This design was run with modified .lib files in place of the original ASAP7 PDK's. Gate delays, capacitances and power were changed (see the excerpt below), so these are not the results of the original ASAP7. The PDK's .lef, .gds and wire RC files are unchanged.

**config.mk**
```make
export PLATFORM = asap7
export DESIGN_NAME = imem_loader
export DESIGN_NICKNAME = d
export VERILOG_FILES = /design/src/rtl/imem_loader_pkg.sv /design/src/rtl/imem_loader.sv
export SDC_FILE = /design/constraint.sdc
export NUM_CORES = 1
export LEC_CHECK = 0
export BUFFER_PORTS_ARGS = -buffer_cell BUFx2_ASAP7_75t_R
export CAP_MARGIN = 15
export CORE_MARGIN = 3
export CORE_UTILIZATION = 30
export CORNER = TC
export CTS_CLUSTER_DIAMETER = 5
export DETAILED_ROUTE_END_ITERATION = 10
export HOLD_SLACK_MARGIN = 3.0
export SLEW_MARGIN = 40
export SYNTH_ARGS = -nofsm -noshare
export SYNTH_HDL_FRONTEND = slang
export SYNTH_SLANG_ARGS = --single-unit
export TC_NLDM_LIB_FILES = /design/modified/asap7sc7p5t_AO_RVT_TT_nldm_211120.lib /design/modified/asap7sc7p5t_INVBUF_RVT_TT_nldm_220122.lib /design/modified/asap7sc7p5t_OA_RVT_TT_nldm_211120.lib /design/modified/asap7sc7p5t_SIMPLE_RVT_TT_nldm_211120.lib /design/modified/asap7sc7p5t_SEQ_RVT_TT_nldm_220123.lib
```
**constraint.sdc**
```tcl
# times in ps, capacitances in fF
create_clock -name clk -period 963 [get_ports clk]
set_clock_uncertainty 20 [all_clocks]
set_input_delay 0 -clock clk [delete_from_list [all_inputs] [get_ports clk]]
set_output_delay 0 -clock clk [all_outputs]
set_load 10 [all_outputs]
```
**src/rtl/imem_loader_pkg.sv**
```systemverilog
// Shared definitions for the instruction-memory loader: loader states and
// the geometry of the instruction memory it fills.
package imem_loader_pkg;

    // Instruction memory geometry, shared with the instruction memory and the PC.
    localparam int LOADER_DEPTH  = 16;
    localparam int LOADER_ADDR_W = 4;

    // Loader session states.
    typedef enum logic [2:0] {
        IDLE = 3'd0,
        LEN  = 3'd1,
        DATA = 3'd2,
        CSUM = 3'd3,
        DONE = 3'd4,
        ERR  = 3'd5
    } loader_state_t;

endpackage

```
**src/rtl/imem_loader.sv**
```systemverilog
// Receives a framed program (LEN, LEN instruction bytes, CSUM) over a
// valid/ready byte stream, writes the bytes into the instruction memory and
// keeps the CPU in reset until the whole program has been loaded and its
// checksum has matched.
module imem_loader
    import imem_loader_pkg::*;
#(
    parameter int ADDR_W = LOADER_ADDR_W,
    parameter int DATA_W = 8,
    parameter int DEPTH  = LOADER_DEPTH
) (
    input  logic              clk,
    input  logic              reset,
    input  logic              start,
    input  logic              in_valid,
    input  logic [DATA_W-1:0] in_data,
    output logic              in_ready,
    output logic              mem_we,
    output logic [ADDR_W-1:0] mem_addr,
    output logic [DATA_W-1:0] mem_wdata,
    output logic              cpu_reset,
    output logic              done,
    output logic              error,
    output logic [ADDR_W:0]   word_count
);

    // Largest legal LEN value, at the stream byte width.
    localparam logic [DATA_W-1:0] MAX_LEN = DATA_W'(DEPTH);

    loader_state_t     state_q, state_d;
    logic              mem_we_q, mem_we_d;
    logic [ADDR_W-1:0] mem_addr_q, mem_addr_d;
    logic [DATA_W-1:0] mem_wdata_q, mem_wdata_d;
    logic              cpu_reset_q, cpu_reset_d;
    logic              done_q, done_d;
    logic              error_q, error_d;
    logic [ADDR_W:0]   word_count_q, word_count_d;
    logic [ADDR_W:0]   length_q, length_d;
    logic [DATA_W-1:0] sum_q, sum_d;
    logic              in_ready_s;
    logic              xfer_s;

    // The loader only listens to the stream while a frame is in progress.
    assign in_ready_s = (state_q == LEN) || (state_q == DATA) || (state_q == CSUM);
    assign xfer_s     = in_valid && in_ready_s;

    // Next-state and next-output logic for the load session.
    always_comb begin
        state_d      = state_q;
        mem_we_d     = 1'b0;
        mem_addr_d   = mem_addr_q;
        mem_wdata_d  = mem_wdata_q;
        word_count_d = word_count_q;
        length_d     = length_q;
        sum_d        = sum_q;

        case (state_q)
            IDLE, DONE, ERR: begin
                // A new session always starts from a clean count and checksum.
                if (start) begin
                    state_d      = LEN;
                    word_count_d = '0;
                    sum_d        = '0;
                end else begin
                    state_d = state_q;
                end
            end
            LEN: begin
                if (xfer_s) begin
                    if ((in_data == {DATA_W{1'b0}}) || (in_data > MAX_LEN)) begin
                        state_d = ERR;
                    end else begin
                        length_d = in_data[ADDR_W:0];
                        state_d  = DATA;
                    end
                end else begin
                    state_d = LEN;
                end
            end
            DATA: begin
                if (xfer_s) begin
                    mem_we_d     = 1'b1;
                    mem_addr_d   = word_count_q[ADDR_W-1:0];
                    mem_wdata_d  = in_data;
                    word_count_d = word_count_q + {{ADDR_W{1'b0}}, 1'b1};
                    sum_d        = sum_q + in_data;
                    if (word_count_d == length_q) begin
                        state_d = CSUM;
                    end else begin
                        state_d = DATA;
                    end
                end else begin
                    state_d = DATA;
                end
            end
            CSUM: begin
                if (xfer_s) begin
                    if (in_data == sum_q) begin
                        state_d = DONE;
                    end else begin
                        state_d = ERR;
                    end
                end else begin
                    state_d = CSUM;
                end
            end
            default: begin
                state_d = IDLE;
            end
        endcase

        // Status flags follow the state they describe, on the same edge.
        done_d      = (state_d == DONE);
        error_d     = (state_d == ERR);
        cpu_reset_d = (state_d != DONE);
    end

    // State and output registers; reset aborts any session and drops a pending write.
    always_ff @(posedge clk) begin
        if (reset) begin
            state_q      <= IDLE;
            mem_we_q     <= 1'b0;
            mem_addr_q   <= '0;
            mem_wdata_q  <= '0;
            cpu_reset_q  <= 1'b1;
            done_q       <= 1'b0;
            error_q      <= 1'b0;
            word_count_q <= '0;
            length_q     <= '0;
            sum_q        <= '0;
        end else begin
            state_q      <= state_d;
            mem_we_q     <= mem_we_d;
            mem_addr_q   <= mem_addr_d;
            mem_wdata_q  <= mem_wdata_d;
            cpu_reset_q  <= cpu_reset_d;
            done_q       <= done_d;
            error_q      <= error_d;
            word_count_q <= word_count_d;
            length_q     <= length_d;
            sum_q        <= sum_d;
        end
    end

    assign in_ready   = in_ready_s;
    assign mem_we     = mem_we_q;
    assign mem_addr   = mem_addr_q;
    assign mem_wdata  = mem_wdata_q;
    assign cpu_reset  = cpu_reset_q;
    assign done       = done_q;
    assign error      = error_q;
    assign word_count = word_count_q;

endmodule

```
**asap7_excerpts/config.mk**
```make
# Excerpt of asap7/config.mk
# The design's config.mk overrides what is set with ?=.
export DONT_USE_CELLS          = *x1p*_ASAP7* *xp*_ASAP7*
export DONT_USE_CELLS          += SDF* ICG*
export MIN_ROUTING_LAYER       ?= M2
export MIN_CLK_ROUTING_LAYER   ?= M4
export MAX_ROUTING_LAYER       ?= M7
```
**asap7_excerpts/tech.lef**
```lef
# Excerpt of asap7/lef/asap7_tech_1x_201209.lef
LAYER M2
  TYPE ROUTING ;
  DIRECTION HORIZONTAL ;
  WIDTH 0.018 ;
  PITCH 0.045 0.036 ;
END M2
LAYER M3
  TYPE ROUTING ;
  DIRECTION VERTICAL ;
  PITCH 0.036 ;
  WIDTH 0.018 ;
END M3
LAYER M4
  TYPE ROUTING ;
  DIRECTION HORIZONTAL ;
  PITCH 0.048 ;
  WIDTH 0.024 ;
END M4
LAYER M5
  TYPE ROUTING ;
  DIRECTION VERTICAL ;
  PITCH 0.048 ;
  WIDTH 0.024 ;
END M5
LAYER M6
  TYPE ROUTING ;
  DIRECTION HORIZONTAL ;
  PITCH 0.064 ;
  WIDTH 0.032 ;
END M6
LAYER M7
  TYPE ROUTING ;
  DIRECTION VERTICAL ;
  PITCH 0.064 ;
  WIDTH 0.032 ;
  TYPE ROUTING ;
  DIRECTION VERTICAL ;
END M7
# Excerpt of asap7/lef/asap7sc7p5t_28_R_1x_220121a.lef
SITE asap7sc7p5t
  CLASS CORE ;
  SIZE 0.054 BY 0.270 ;
END asap7sc7p5t
```
**asap7_excerpts/setRC.tcl**
```tcl
# Excerpt of asap7/setRC.tcl
# Resistance in kohm and capacitance in fF, per um of wire. Final timing uses extracted values instead.
set_layer_rc -layer M2 -resistance 4.62311E-02 -capacitance 1.84542E-01
set_layer_rc -layer M3 -resistance 3.63251E-02 -capacitance 1.53955E-01
set_layer_rc -layer M4 -resistance 2.03083E-02 -capacitance 1.89434E-01
set_layer_rc -layer M5 -resistance 1.93005E-02 -capacitance 1.71593E-01
set_layer_rc -layer M6 -resistance 1.18619E-02 -capacitance 1.76146E-01
set_layer_rc -layer M7 -resistance 1.25311E-02 -capacitance 1.47030E-01
set_wire_rc -signal -resistance 3.23151E-02 -capacitance 1.73323E-01
set_wire_rc -clock -resistance 5.13971E-02 -capacitance 1.44549E-01
```
**asap7_excerpts/modified/cells.lib**
```liberty
/* Modified .lib (not the original ASAP7 values) */
/* An excerpt, not the whole library; the values are the modified ones that the flow read. Cells:
   for some kinds of gate, the type with the most total area after synthesis. It also covers part of
   the worst setup path after layout. Delay tables are given for some arcs of that path, cut to the
   rows and columns near its slews and loads. Of an arc's conditions, only those that set its delay
   on the path are kept. Further tables are examples, with their first few index points only. All
   files have the units and conditions of the first. Everything else is left out. */
/* /design/modified/asap7sc7p5t_AO_RVT_TT_nldm_211120.lib (modified) */
library (asap7sc7p5t_AO_RVT_TT_nldm_211120) {
  delay_model : table_lookup;
  capacitive_load_unit (1,ff);
  leakage_power_unit : "1pW";
  time_unit : "1ps";
  voltage_unit : "1V";
  nom_voltage : 0.7;
  lu_table_template (delay_template_7x7_x1) {
    variable_1 : input_net_transition;
    variable_2 : total_output_net_capacitance;
  }
  cell (AO22x1_ASAP7_75t_R) {
    area : 0.13122;
    pin (Y) {
      direction : output;
      function : "(A1 * A2) + (B1 * B2)";
      timing () {
        related_pin : "B1";
        timing_sense : positive_unate;
        timing_type : combinational;
        when : "(!A1 * A2 * B2)";
        cell_fall (delay_template_7x7_x1) {
          index_1 ("10, 20, 40");
          index_2 ("2.88, 5.76, 11.52");
          values ( \
            "36.7759, 47.2154, 67.116", \
            "40.2219, 50.6716, 70.5791", \
            "46.7558, 57.252, 77.1315" \
          );
        }
      }
    }
    pin (A1) {
      direction : input;
      capacitance : 0.492738;
    }
    pin (A2) {
      direction : input;
      capacitance : 0.53932;
    }
    pin (B1) {
      direction : input;
      capacitance : 0.52395;
    }
    pin (B2) {
      direction : input;
      capacitance : 0.558943;
    }
  }
  cell (AOI21x1_ASAP7_75t_R) {
    area : 0.11664;
    leakage_power () {
      value : 153.62;
    }
    pin (Y) {
      direction : output;
      function : "(!A1 * !B) + (!A2 * !B)";
    }
    pin (A1) {
      direction : input;
      capacitance : 1.46853;
    }
    pin (A2) {
      direction : input;
      capacitance : 1.27154;
    }
    pin (B) {
      direction : input;
      capacitance : 1.49737;
    }
  }
}
/* /design/modified/asap7sc7p5t_INVBUF_RVT_TT_nldm_220122.lib (modified) */
library (asap7sc7p5t_INVBUF_RVT_TT_nldm_211120) {
  lu_table_template (delay_template_7x7_x1) {
    variable_1 : input_net_transition;
    variable_2 : total_output_net_capacitance;
  }
  cell (BUFx2_ASAP7_75t_R) {
    area : 0.0729;
    leakage_power () {
      value : 129.605;
    }
    pin (Y) {
      direction : output;
      function : "A";
      timing () {
        related_pin : "A";
        timing_sense : positive_unate;
        timing_type : combinational;
        cell_rise (delay_template_7x7_x1) {
          index_1 ("5, 10, 20");
          index_2 ("1.44, 2.88");
          values ( \
            "22.6236, 27.053", \
            "24.9984, 29.3348", \
            "29.3142, 33.6798" \
          );
        }
      }
    }
    pin (A) {
      direction : input;
      capacitance : 0.544965;
    }
  }
  cell (INVx1_ASAP7_75t_R) {
    area : 0.04374;
    leakage_power () {
      value : 73.6687;
    }
    pin (Y) {
      direction : output;
      function : "!A";
      timing () {
        related_pin : "A";
        timing_sense : negative_unate;
        timing_type : combinational;
        cell_fall (delay_template_7x7_x1) {
          index_1 ("20, 40, 80");
          index_2 ("1.44, 2.88, 5.76, 11.52");
          values ( \
            "13.7755, 18.9538, 28.5279, 47.791", \
            "18.3573, 25.3207, 36.1005, 55.2647", \
            "24.4294, 34.1925, 48.5568, 70.0773" \
          );
        }
      }
    }
    pin (A) {
      direction : input;
      capacitance : 0.595131;
    }
  }
}
/* /design/modified/asap7sc7p5t_OA_RVT_TT_nldm_211120.lib (modified) */
library (asap7sc7p5t_OA_RVT_TT_nldm_211120) {
  lu_table_template (delay_template_7x7_x1) {
    variable_1 : input_net_transition;
    variable_2 : total_output_net_capacitance;
  }
  power_lut_template (power_template_7x7_x1) {
    variable_1 : input_transition_time;
    variable_2 : total_output_net_capacitance;
  }
  cell (OA211x2_ASAP7_75t_R) {
    area : 0.11664;
    leakage_power () {
      value : 180.628;
    }
    pin (Y) {
      direction : output;
      function : "(A1 * B * C) + (A2 * B * C)";
      timing () {
        related_pin : "A1";
        timing_sense : positive_unate;
        timing_type : combinational;
        cell_rise (delay_template_7x7_x1) {
          index_1 ("5, 10");
          index_2 ("1.44, 2.88");
          values ( \
            "37.5108, 43.4805", \
            "39.5199, 45.4971" \
          );
        }
      }
      internal_power () {
        related_pin : "C";
        when : "(!A1 * A2 * B)";
        rise_power (power_template_7x7_x1) {
          index_1 ("5, 10, 20");
          index_2 ("1.44, 2.88");
          values ( \
            "0.20617, 0.212942", \
            "0.20401, 0.210935", \
            "0.202472, 0.208866" \
          );
        }
      }
    }
    pin (A1) {
      direction : input;
      capacitance : 0.619877;
    }
    pin (A2) {
      direction : input;
      capacitance : 0.656473;
    }
    pin (B) {
      direction : input;
      capacitance : 0.500141;
    }
    pin (C) {
      direction : input;
      capacitance : 0.513657;
    }
  }
}
/* /design/modified/asap7sc7p5t_SIMPLE_RVT_TT_nldm_211120.lib (modified) */
library (asap7sc7p5t_SIMPLE_RVT_TT_nldm_211120) {
  lu_table_template (delay_template_7x7_x1) {
    variable_1 : input_net_transition;
    variable_2 : total_output_net_capacitance;
  }
  power_lut_template (power_template_7x7_x1) {
    variable_1 : input_transition_time;
    variable_2 : total_output_net_capacitance;
  }
  cell (AND2x2_ASAP7_75t_R) {
    area : 0.08748;
    leakage_power () {
      value : 266.619;
    }
    pin (Y) {
      direction : output;
      function : "(A * B)";
      timing () {
        related_pin : "A";
        timing_sense : positive_unate;
        timing_type : combinational;
        cell_fall (delay_template_7x7_x1) {
          index_1 ("10, 20, 40, 80");
          index_2 ("1.44, 2.88");
          values ( \
            "36.2807, 41.6727", \
            "42.4507, 47.6476", \
            "53.5405, 58.887", \
            "70.156, 75.897" \
          );
        }
      }
    }
    pin (A) {
      direction : input;
      capacitance : 0.575158;
    }
    pin (B) {
      direction : input;
      capacitance : 0.626323;
    }
  }
  cell (FAx1_ASAP7_75t_R) {
    area : 0.20412;
    leakage_power () {
      value : 354.356;
    }
    pin (CON) {
      direction : output;
      function : "(!A * !B) + (!A * !CI) + (!B * !CI)";
    }
    pin (SN) {
      direction : output;
      function : "(A * B * !CI) + (A * !B * CI) + (!A * B * CI) + (!A * !B * !CI)";
    }
    pin (A) {
      direction : input;
      capacitance : 1.95485;
    }
    pin (B) {
      direction : input;
      capacitance : 2.13648;
    }
    pin (CI) {
      direction : input;
      capacitance : 1.59907;
    }
  }
  cell (MAJx2_ASAP7_75t_R) {
    area : 0.13122;
    pin (Y) {
      direction : output;
      function : "(A * B) + (A * C) + (B * C)";
      timing () {
        related_pin : "C";
        timing_sense : positive_unate;
        timing_type : combinational;
        when : "(A * !B)";
        cell_rise (delay_template_7x7_x1) {
          index_1 ("10, 20, 40, 80, 160");
          index_2 ("1.44, 2.88");
          values ( \
            "36.5469, 42.151", \
            "40.3346, 45.9054", \
            "46.7221, 52.3776", \
            "56.2292, 62.0419", \
            "69.3816, 75.5181" \
          );
        }
      }
    }
    pin (A) {
      direction : input;
      capacitance : 0.639451;
    }
    pin (B) {
      direction : input;
      capacitance : 1.20665;
    }
    pin (C) {
      direction : input;
      capacitance : 1.02614;
    }
  }
  cell (NAND2x1_ASAP7_75t_R) {
    area : 0.08748;
    leakage_power () {
      value : 100.359;
    }
    pin (Y) {
      direction : output;
      function : "(!A) + (!B)";
      timing () {
        related_pin : "A";
        timing_sense : negative_unate;
        timing_type : combinational;
        cell_rise (delay_template_7x7_x1) {
          index_1 ("5, 10, 20");
          index_2 ("0.72, 1.44, 2.88");
          values ( \
            "14.0091, 18.0108, 25.8158", \
            "16.3249, 20.4579, 28.2369", \
            "21.2634, 25.3186, 33.1939" \
          );
        }
      }
      internal_power () {
        related_pin : "B";
        rise_power (power_template_7x7_x1) {
          index_1 ("5, 10");
          index_2 ("0.72, 1.44");
          values ( \
            "0.164811, 0.171367", \
            "0.158327, 0.163464" \
          );
        }
      }
    }
    pin (A) {
      direction : input;
      capacitance : 1.27734;
    }
    pin (B) {
      direction : input;
      capacitance : 1.27753;
    }
  }
  cell (NOR3x1_ASAP7_75t_R) {
    area : 0.16038;
    leakage_power () {
      value : 99.3072;
    }
    pin (Y) {
      direction : output;
      function : "(!A * !B * !C)";
      timing () {
        related_pin : "A";
        timing_sense : negative_unate;
        timing_type : combinational;
        cell_rise (delay_template_7x7_x1) {
          index_1 ("5, 10");
          index_2 ("0.72, 1.44, 2.88");
          values ( \
            "12.004, 15.9179, 23.5207", \
            "13.7682, 17.7907, 25.337" \
          );
        }
      }
    }
    pin (A) {
      direction : input;
      capacitance : 1.25005;
    }
    pin (B) {
      direction : input;
      capacitance : 1.2143;
    }
    pin (C) {
      direction : input;
      capacitance : 1.17344;
    }
  }
  cell (OR3x1_ASAP7_75t_R) {
    area : 0.08748;
    leakage_power () {
      value : 90.8836;
    }
    pin (Y) {
      direction : output;
      function : "(A) + (B) + (C)";
      timing () {
        related_pin : "B";
        timing_sense : positive_unate;
        timing_type : combinational;
        cell_rise (delay_template_7x7_x1) {
          index_1 ("20, 40");
          index_2 ("0.72, 1.44, 2.88");
          values ( \
            "30.3121, 35.3487, 44.892", \
            "37.0789, 42.1658, 51.7967" \
          );
        }
      }
    }
    pin (A) {
      direction : input;
      capacitance : 0.786707;
    }
    pin (B) {
      direction : input;
      capacitance : 0.735572;
    }
    pin (C) {
      direction : input;
      capacitance : 0.735953;
    }
  }
  cell (XNOR2x2_ASAP7_75t_R) {
    area : 0.16038;
    leakage_power () {
      value : 283.844;
    }
    pin (Y) {
      direction : output;
      function : "(A * B) + (!A * !B)";
      timing () {
        related_pin : "B";
        timing_sense : positive_unate;
        timing_type : combinational;
        when : "A";
        cell_rise (delay_template_7x7_x1) {
          index_1 ("20, 40");
          index_2 ("1.44, 2.88, 5.76");
          values ( \
            "46.7257, 53.1764, 64.291", \
            "56.7923, 63.3323, 74.4345" \
          );
        }
      }
    }
    pin (A) {
      direction : input;
      capacitance : 1.35199;
    }
    pin (B) {
      direction : input;
      capacitance : 1.30708;
    }
  }
}
/* /design/modified/asap7sc7p5t_SEQ_RVT_TT_nldm_220123.lib (modified) */
library (asap7sc7p5t_SEQ_RVT_TT_nldm_220123) {
  lu_table_template (delay_template_7x7) {
    variable_1 : input_net_transition;
    variable_2 : total_output_net_capacitance;
  }
  power_lut_template (passive_power_template_7x1) {
    variable_1 : input_transition_time;
  }
  cell (DFFHQNx1_ASAP7_75t_R) {
    area : 0.2916;
    leakage_power () {
      value : 310.145;
    }
    pin (QN) {
      direction : output;
      function : "IQN";
      timing () {
        related_pin : "CLK";
        timing_sense : non_unate;
        timing_type : rising_edge;
        cell_rise (delay_template_7x7) {
          index_1 ("40, 80");
          index_2 ("1.44, 2.88");
          values ( \
            "113.739, 128.274", \
            "127.332, 141.877" \
          );
        }
      }
    }
    pin (CLK) {
      direction : input;
      capacitance : 0.50322;
      internal_power () {
        when : "(!D * !QN)";
        fall_power (passive_power_template_7x1) {
          index_1 ("5, 10");
          values ( \
            "0.74025, 0.735822" \
          );
        }
      }
    }
    pin (D) {
      direction : input;
      capacitance : 0.592351;
    }
    ff (IQN,IQNN) {
      clocked_on : "CLK";
      next_state : "!D";
    }
  }
}
```
Results with the modified .lib:
# Word level (Yosys, flattened, before mapping)
# Cells that the tools add are included.
dict set report word_totals {
  in_bits 12
  ff_bits 37
  word_cells 54
}
dict set report classes {
  n_reduce_logical 12
  order_cmp 1
  n_mux 15
  addsub 2
  eq_ne 12
  n_bitwise 2
}
# cell count
set op_table {}
lappend op_table {{2-to-1 mux 8 bit} 2}
lappend op_table {{case mux 8 bit (2 select lines)} 1}
lappend op_table {{2-to-1 mux 3 bit} 5}
lappend op_table {{equality test 3 bit, second input constant} 4}
lappend op_table {{case mux 3 bit (4 select lines)} 1}
lappend op_table {{2-to-1 mux 5 bit} 2}
lappend op_table {{case mux 5 bit (2 select lines)} 1}
lappend op_table {{adder 8 bit} 1}
lappend op_table {{equality test 8 bit} 1}
lappend op_table {{greater-than comparator 8 x 5 -> 1 bit, second input constant} 1}
lappend op_table {{logical NOT 8 bit} 1}
lappend op_table {{equality test 3 x 2 -> 1 bit, second input constant} 2}
lappend op_table {{AND reduction 3 bit} 2}
lappend op_table {{adder 5 x 1 -> 5 bit, second input constant} 1}
lappend op_table {{equality test 5 bit} 1}
lappend op_table {{inequality test 2 bit, second input constant} 2}
lappend op_table {{equality test 3 x 1 -> 1 bit, second input constant} 1}
lappend op_table {{logical NOT 3 bit} 1}
lappend op_table {{logical OR 1 bit} 3}
lappend op_table {{2-to-1 mux 1 bit} 3}
lappend op_table {{inequality test 3 bit, second input constant} 1}
lappend op_table {{OR reduction 3 bit} 1}
lappend op_table {{inverter 1 bit} 2}
lappend op_table {{AND reduction 2 bit} 1}
lappend op_table {{3 further kinds} 3}

# Logic depth before layout (Yosys ltp)
dict set report depth {
  ltp_word 7
  mapped_depth 10
  mapped_depth_nobuf 10
}

# Least setup slack after synthesis
# Ideal clock, no wire load.
dict set report synth_path {
  path_type {register -> register}
  startpoint {register sum_q[1]}
  endpoint {register sum_q[6]}
  slack_ps 343.9
  setup_time_ps 38.1
  t_arrival_ps 561.0
  t_required_ps 904.9
  stages_incl_launch_ff 11
  period_less_slack_ps 619.1
  path_cell_list {DFFHQNx1 -> INVx1 -> OR2x2 -> AO22x1 -> AND2x2 -> FAx1 -> MAJx2 -> MAJx2 -> XNOR2x2 -> AND4x1 -> OR3x1}
}
dict set report synth_via {
  elab_chain_len 3
}
# element line
set synth_rtl {}
lappend synth_rtl {{start, declared} imem_loader.sv:39} ;# logic [DATA_W-1:0] sum_q, sum_d;
lappend synth_rtl {{start signal, assigned} imem_loader.sv:141} ;# sum_q <= sum_d;
lappend synth_rtl {{adder 8 bit} imem_loader.sv:86} ;# sum_d = sum_q + in_data;
lappend synth_rtl {{2-to-1 mux 8 bit} imem_loader.sv:81} ;# if (xfer_s) begin
lappend synth_rtl {{case mux 8 bit (2 select lines)} imem_loader.sv:57} ;# case (state_q)
# No other way between the ends. The select of a mux whose other input is x is not followed.
# A chain may end at the register's enable or synchronous reset.

# Worst setup path after layout
# Ends and elaborated chain as after synthesis.

# Use of the excerpt's cells after synthesis
# cell_type count total_area_um2
set synth_cell_usage {}
lappend synth_cell_usage {DFFHQNx1 37 10.789}
lappend synth_cell_usage {OA211x2 19 2.216}
lappend synth_cell_usage {NAND2x1 22 1.925}
lappend synth_cell_usage {INVx1 37 1.618}
lappend synth_cell_usage {XNOR2x2 8 1.283}
lappend synth_cell_usage {OR3x1 14 1.225}
lappend synth_cell_usage {BUFx2 16 1.166}
lappend synth_cell_usage {AOI21x1 8 0.933}
lappend synth_cell_usage {AND2x2 10 0.875}
lappend synth_cell_usage {NOR3x1 5 0.802}
lappend synth_cell_usage {FAx1 2 0.408}
lappend synth_cell_usage {AO22x1 3 0.394}
lappend synth_cell_usage {MAJx2 2 0.262}
lappend synth_cell_usage {{types not in the excerpt (20)} 63 7.100}
lappend synth_cell_usage {total 246 30.997}

# Worst setup path after layout, arc by arc
# Extracted parasitics: loads include the wires, and delays are computed at the effective capacitance, not at the whole load.
dict set report layout_launch {
  path_type {register -> register}
  launch_clk_at_ps 74.0
}
# cell_type arc edges input_wire_delay_ps input_slew_ps load_fF cell_delay_ps
set layout_path_arcs {}
lappend layout_path_arcs {DFFHQNx1 {CLK -> QN} {rise -> rise} 0.0 52.3 2.15 125.0}
lappend layout_path_arcs {INVx1 {A -> Y} {rise -> fall} 0.1 57.0 4.87 37.4}
lappend layout_path_arcs {OR2x2 {B -> Y} {fall -> fall} 0.4 48.0 1.39 56.7}
lappend layout_path_arcs {AO22x1 {B1 -> Y} {fall -> fall} 0.1 19.5 3.73 43.0}
lappend layout_path_arcs {AND2x2 {A -> Y} {fall -> fall} 0.2 33.6 1.69 50.9}
lappend layout_path_arcs {FAx1 {CI -> CON} {fall -> rise} 0.1 19.0 2.72 58.1}
lappend layout_path_arcs {MAJx2 {C -> Y} {rise -> rise} 0.3 101.2 1.12 58.4}
lappend layout_path_arcs {MAJx2 {C -> Y} {rise -> rise} 0.1 19.4 1.38 39.8}
lappend layout_path_arcs {XNOR2x2 {B -> Y} {rise -> rise} 0.1 21.7 1.77 49.0}
lappend layout_path_arcs {AND4x1 {D -> Y} {rise -> rise} 0.1 24.3 0.79 55.2}
lappend layout_path_arcs {OR3x1 {B -> Y} {rise -> rise} 0.1 29.0 0.64 32.8}
dict set report layout_path_end {
  t_arrival_ps 681.8
  t_required_ps 996.4
  slack_ps 314.6
}

Results with the modified .lib:
==> results.cfg <==
[run_status]
result_of_the_run = complete, no violations

[global_routing]
global_route_wire_length_before_repair_um = 1070
overflow = 0
grt_max_degree = 27
grt_util_all_layers_pct = 3.11
first_global_vias = 2146

[floorplanning]
core_area_um2 = 98.2
fp.dieH_um = 16.2
design.die.area_um2 = 261
initial_utilization_pct = 31.6
floorplan.io_pins = 34
row_count = 36
die_x_um = 16.2

[yosys]
ys_warn_count = 1
ys_ff_latch = 37
synth_top_cell_by_area = DFFHQNx1
synth_compound_gate_area_share_pct = 20.9
postSynthAreaPerCell_um2 = 0.126
synth.distinct_cells = 33
parity_gate_share_of_the_synthesized_area_counting_xor_and_xnor_cells_pct = 7.81
seq_area_frac_synth_pct = 34.8
synthSimpleGateAreaFrac_pct = 24.1
synth_nets = 260
biggest_area_contributors_in_the_synthesized_netlist = DFFHQNx1, OA211x2, NAND2x1
dominant_combinational_cell_family_by_area_after_synthesis = simple AND/OR/NAND/NOR gates
synth_cells = 246
mappedNetlistArea_um2 = 31.0
synth.top_cell.area_share_pct = 34.8
synthAdderAreaFrac_pct = 2.16

[layout]
insertedDiodeCount = 0
seq_area_um2 = 10.8
most-common-layout-cells = BUFx2, INVx1, DFFHQNx1
final_core_utilization_pct = 38.5
layout.cells.non_filler = 377
multi_input_area_um2 = 17.0
proportion_of_layout_cells_with_a_drive_suffix_above_1_pct = 46.2
n_fill_cell = 503
finish.net_count = 318
layout-area-overhead-vs-synth_pct = 21.9
mostFrequentLayoutCell = BUFx2

[clock_tree]
ctsLongestPathBuffers = 2
clkSlewWorstSetupHoldPaths_ps = 54
clock_tree.htree_level_count = 2
tritoncts_clock_tree = built
post-cts-setup-buffer-count = 0
cts.sink_count = 37
hold_buffers = 29
cts_root_buf = BUFx2
clk_latency_ps = 75
cts_resized = 0
tritoncts.num_buffers = 5

[worst_setup_path]
slowest_delay_ps = 125
type_of_origin_of_the_critical_path = flip-flop
timing.critical_path.slowest_stage_cell = DFFHQNx1
worstPathMaxFanout = 4
timing.critical_path.arrival_ps = 682
endpoint_kind = flip-flop
timing.critical_path.buf_inv = 1
critical-path-top-cell-by-count = MAJx2
crit_path_cell_trace = INVx1, OR2x2, AO22x1, AND2x2, FAx1, MAJx2, MAJx2, XNOR2x2, AND4x1, OR3x1
cpLargestDelayFamily = simple AND/OR/NAND/NOR gates
worstPathRequired_ps = 996
path_class = reg2reg

[worst_hold_path]
hold_path.class = in2reg

[detailed_routing]
vias = 2245
route.detailed.drc = 0
avgRoutedWirePerCell_um = 1.77
routedLengthm2_um = 284
wl_m4_um = 75
m3WireLength_um = 291
drtAntennaViolNets = 0
avgViaCountPerCell = 5.95
drtIter0Drc = 43
wl_um = 666
drt_first_pass_iters = 3

[timing]
final-setup-viol-count = 0
fmaxAchievable_ghz = 1.54
final.period_utilization_pct = 67.3
final-hold-violation-count = 0
rsz0062_at_grt = no
slew_headroom_pct = 49.5
slew_viol_final = 0
tns_ps = 0
layout_min_cycle_time_ps = 648
worst-slew-pin-transition_ps = 162

[placed_design]
post-dp-hpwl_um = 485
post-place-cells = 336
placement.io_buffers = 33
place.gp.congestion = 0.512

[power]
p_sw_share_pct = 24.6
totalPowerFinal_uw = 107
internal_power_uw = 80.8
power_frac_clock_pct = 32.1
part_of_the_total_power_dissipated_in_combinational_logic_pct = 12.4
power_leakage_nw = 42.6
power_per_cell_area_nw_per_um2 = 2840
worst_case_vdd_ir_drop_mv = 1.24
power.switching_uw = 26.4
power.share.sequential_pct = 55.5

[job]
max_cap_viol_count = 0
==> flip-flops by register name, indices dropped and copies added, names as in the netlist <==
| register | flops |
|---|---|
| mem_wdata | 8 |
| sum_q | 8 |
| length_q | 5 |
| word_count | 5 |
| mem_addr | 4 |
| state_q | 3 |
| cpu_reset | 1 |
| done | 1 |
| error | 1 |
| mem_we | 1 |
==> power by group through the flow <==
stage | combinational (mW) | clock (mW) | sequential [mW]
3_5_place_dp | 0.0113 | 0 | 0.0623
2_1_floorplan | 0.00924 | 0 | 0.0621
6_report | 0.0133 | 0.0344 | 0.0595
5_1_grt | 0.0140 | 0.0363 | 0.0596
3_3_place_gp | 0.0110 | 0 | 0.0623
4_1_cts | 0.0132 | 0.0347 | 0.0595
==> worst paths after layout <==
path	from	end	slack, ps	cells after the start
worst min-delay path	in_valid	state_q[1]	8	5
worst max register to register	sum_q[1]	sum_q[6]	315	10
worst max-delay path	sum_q[1]	sum_q[6]	315	10
worst min register to register	sum_q[2]	sum_q[2]	87	2
==> stage by stage <==
step | setup slack [ps] | hold slack, ps | cell area, um2
after floorplan | 344 | 6.51 | 31.0
after global placement | 330 | 43.4 | 34.1
after detailed placement | 326 | 43.8 | 34.4
after CTS | 316 | 3.84 | 37.5
after global routing | 295 | 7.46 | 37.8
final | 315 | 7.77 | 37.8
==> routing by layer <==
layer / part of all wire, % / vias up / track usage, %
M4: 11 / 16 / 1.99
M5: 2.4 / 0 / 0.767
M3: 44 / 81 / 5.51
M1: - / 927 / -
M2: 43 / 1221 / 6.95
M6: 0 / 0 / 0
M7: 0 / - / 0
==> cell type report <==
type                       count  area share [%]
clock inverter                 2           0.386
clock buffer                   6            2.12
inverter                      37            4.28
timing repair buffer          70            14.0
multi-input combinational    153            45.1
sequential                    37            28.6
tap                           72            5.56
==> worst reg2reg max path, stage delays in order (launching register included) <==
cell,delay [ps]
DFFHQNx1,125
INVx1,38
OR2x2,57
AO22x1,43
AND2x2,51
FAx1,58
MAJx2,59
MAJx2,40
XNOR2x2,49
AND4x1,55
OR3x1,33
==> logic make-up (layout without fill, tap and decap cells) <==
kind of cell / after synthesis / count (layout)
XOR/XNOR: 15 / 15
flip-flops: 37 / 37
buffers and inverters: 56 / 115
AND/OR/NAND/NOR: 80 / 80
adder cells (fa/ha/maj): 4 / 4
AO/OA/AOI/OAI: 54 / 54
==> cell usage after synthesis <==
cell / number
AO221x1: 1
MAJx2: 2
XNOR2x2: 8
OR5x1: 1
AOI21x1: 8
AO222x2: 1
BUFx6f: 2
AND2x2: 10
INVx1: 37
OR2x2: 10
OAI22x1: 4
AOI22x1: 1
NOR3x1: 5
NAND2x1: 22
XOR2x2: 6
AO31x2: 1
BUFx2: 16
AO22x1: 3
AO32x1: 3
XNOR2x1: 1
NOR2x1: 8
BUFx3: 1
OAI21x1: 1
OA33x2: 1
OA211x2: 19
AND3x1: 4
OA21x2: 5
OR3x1: 14
AO21x1: 6
OR4x1: 2
FAx1: 2
AND4x1: 4
DFFHQNx1: 37
No activity file was read; power rests on OpenSTA's default activity.
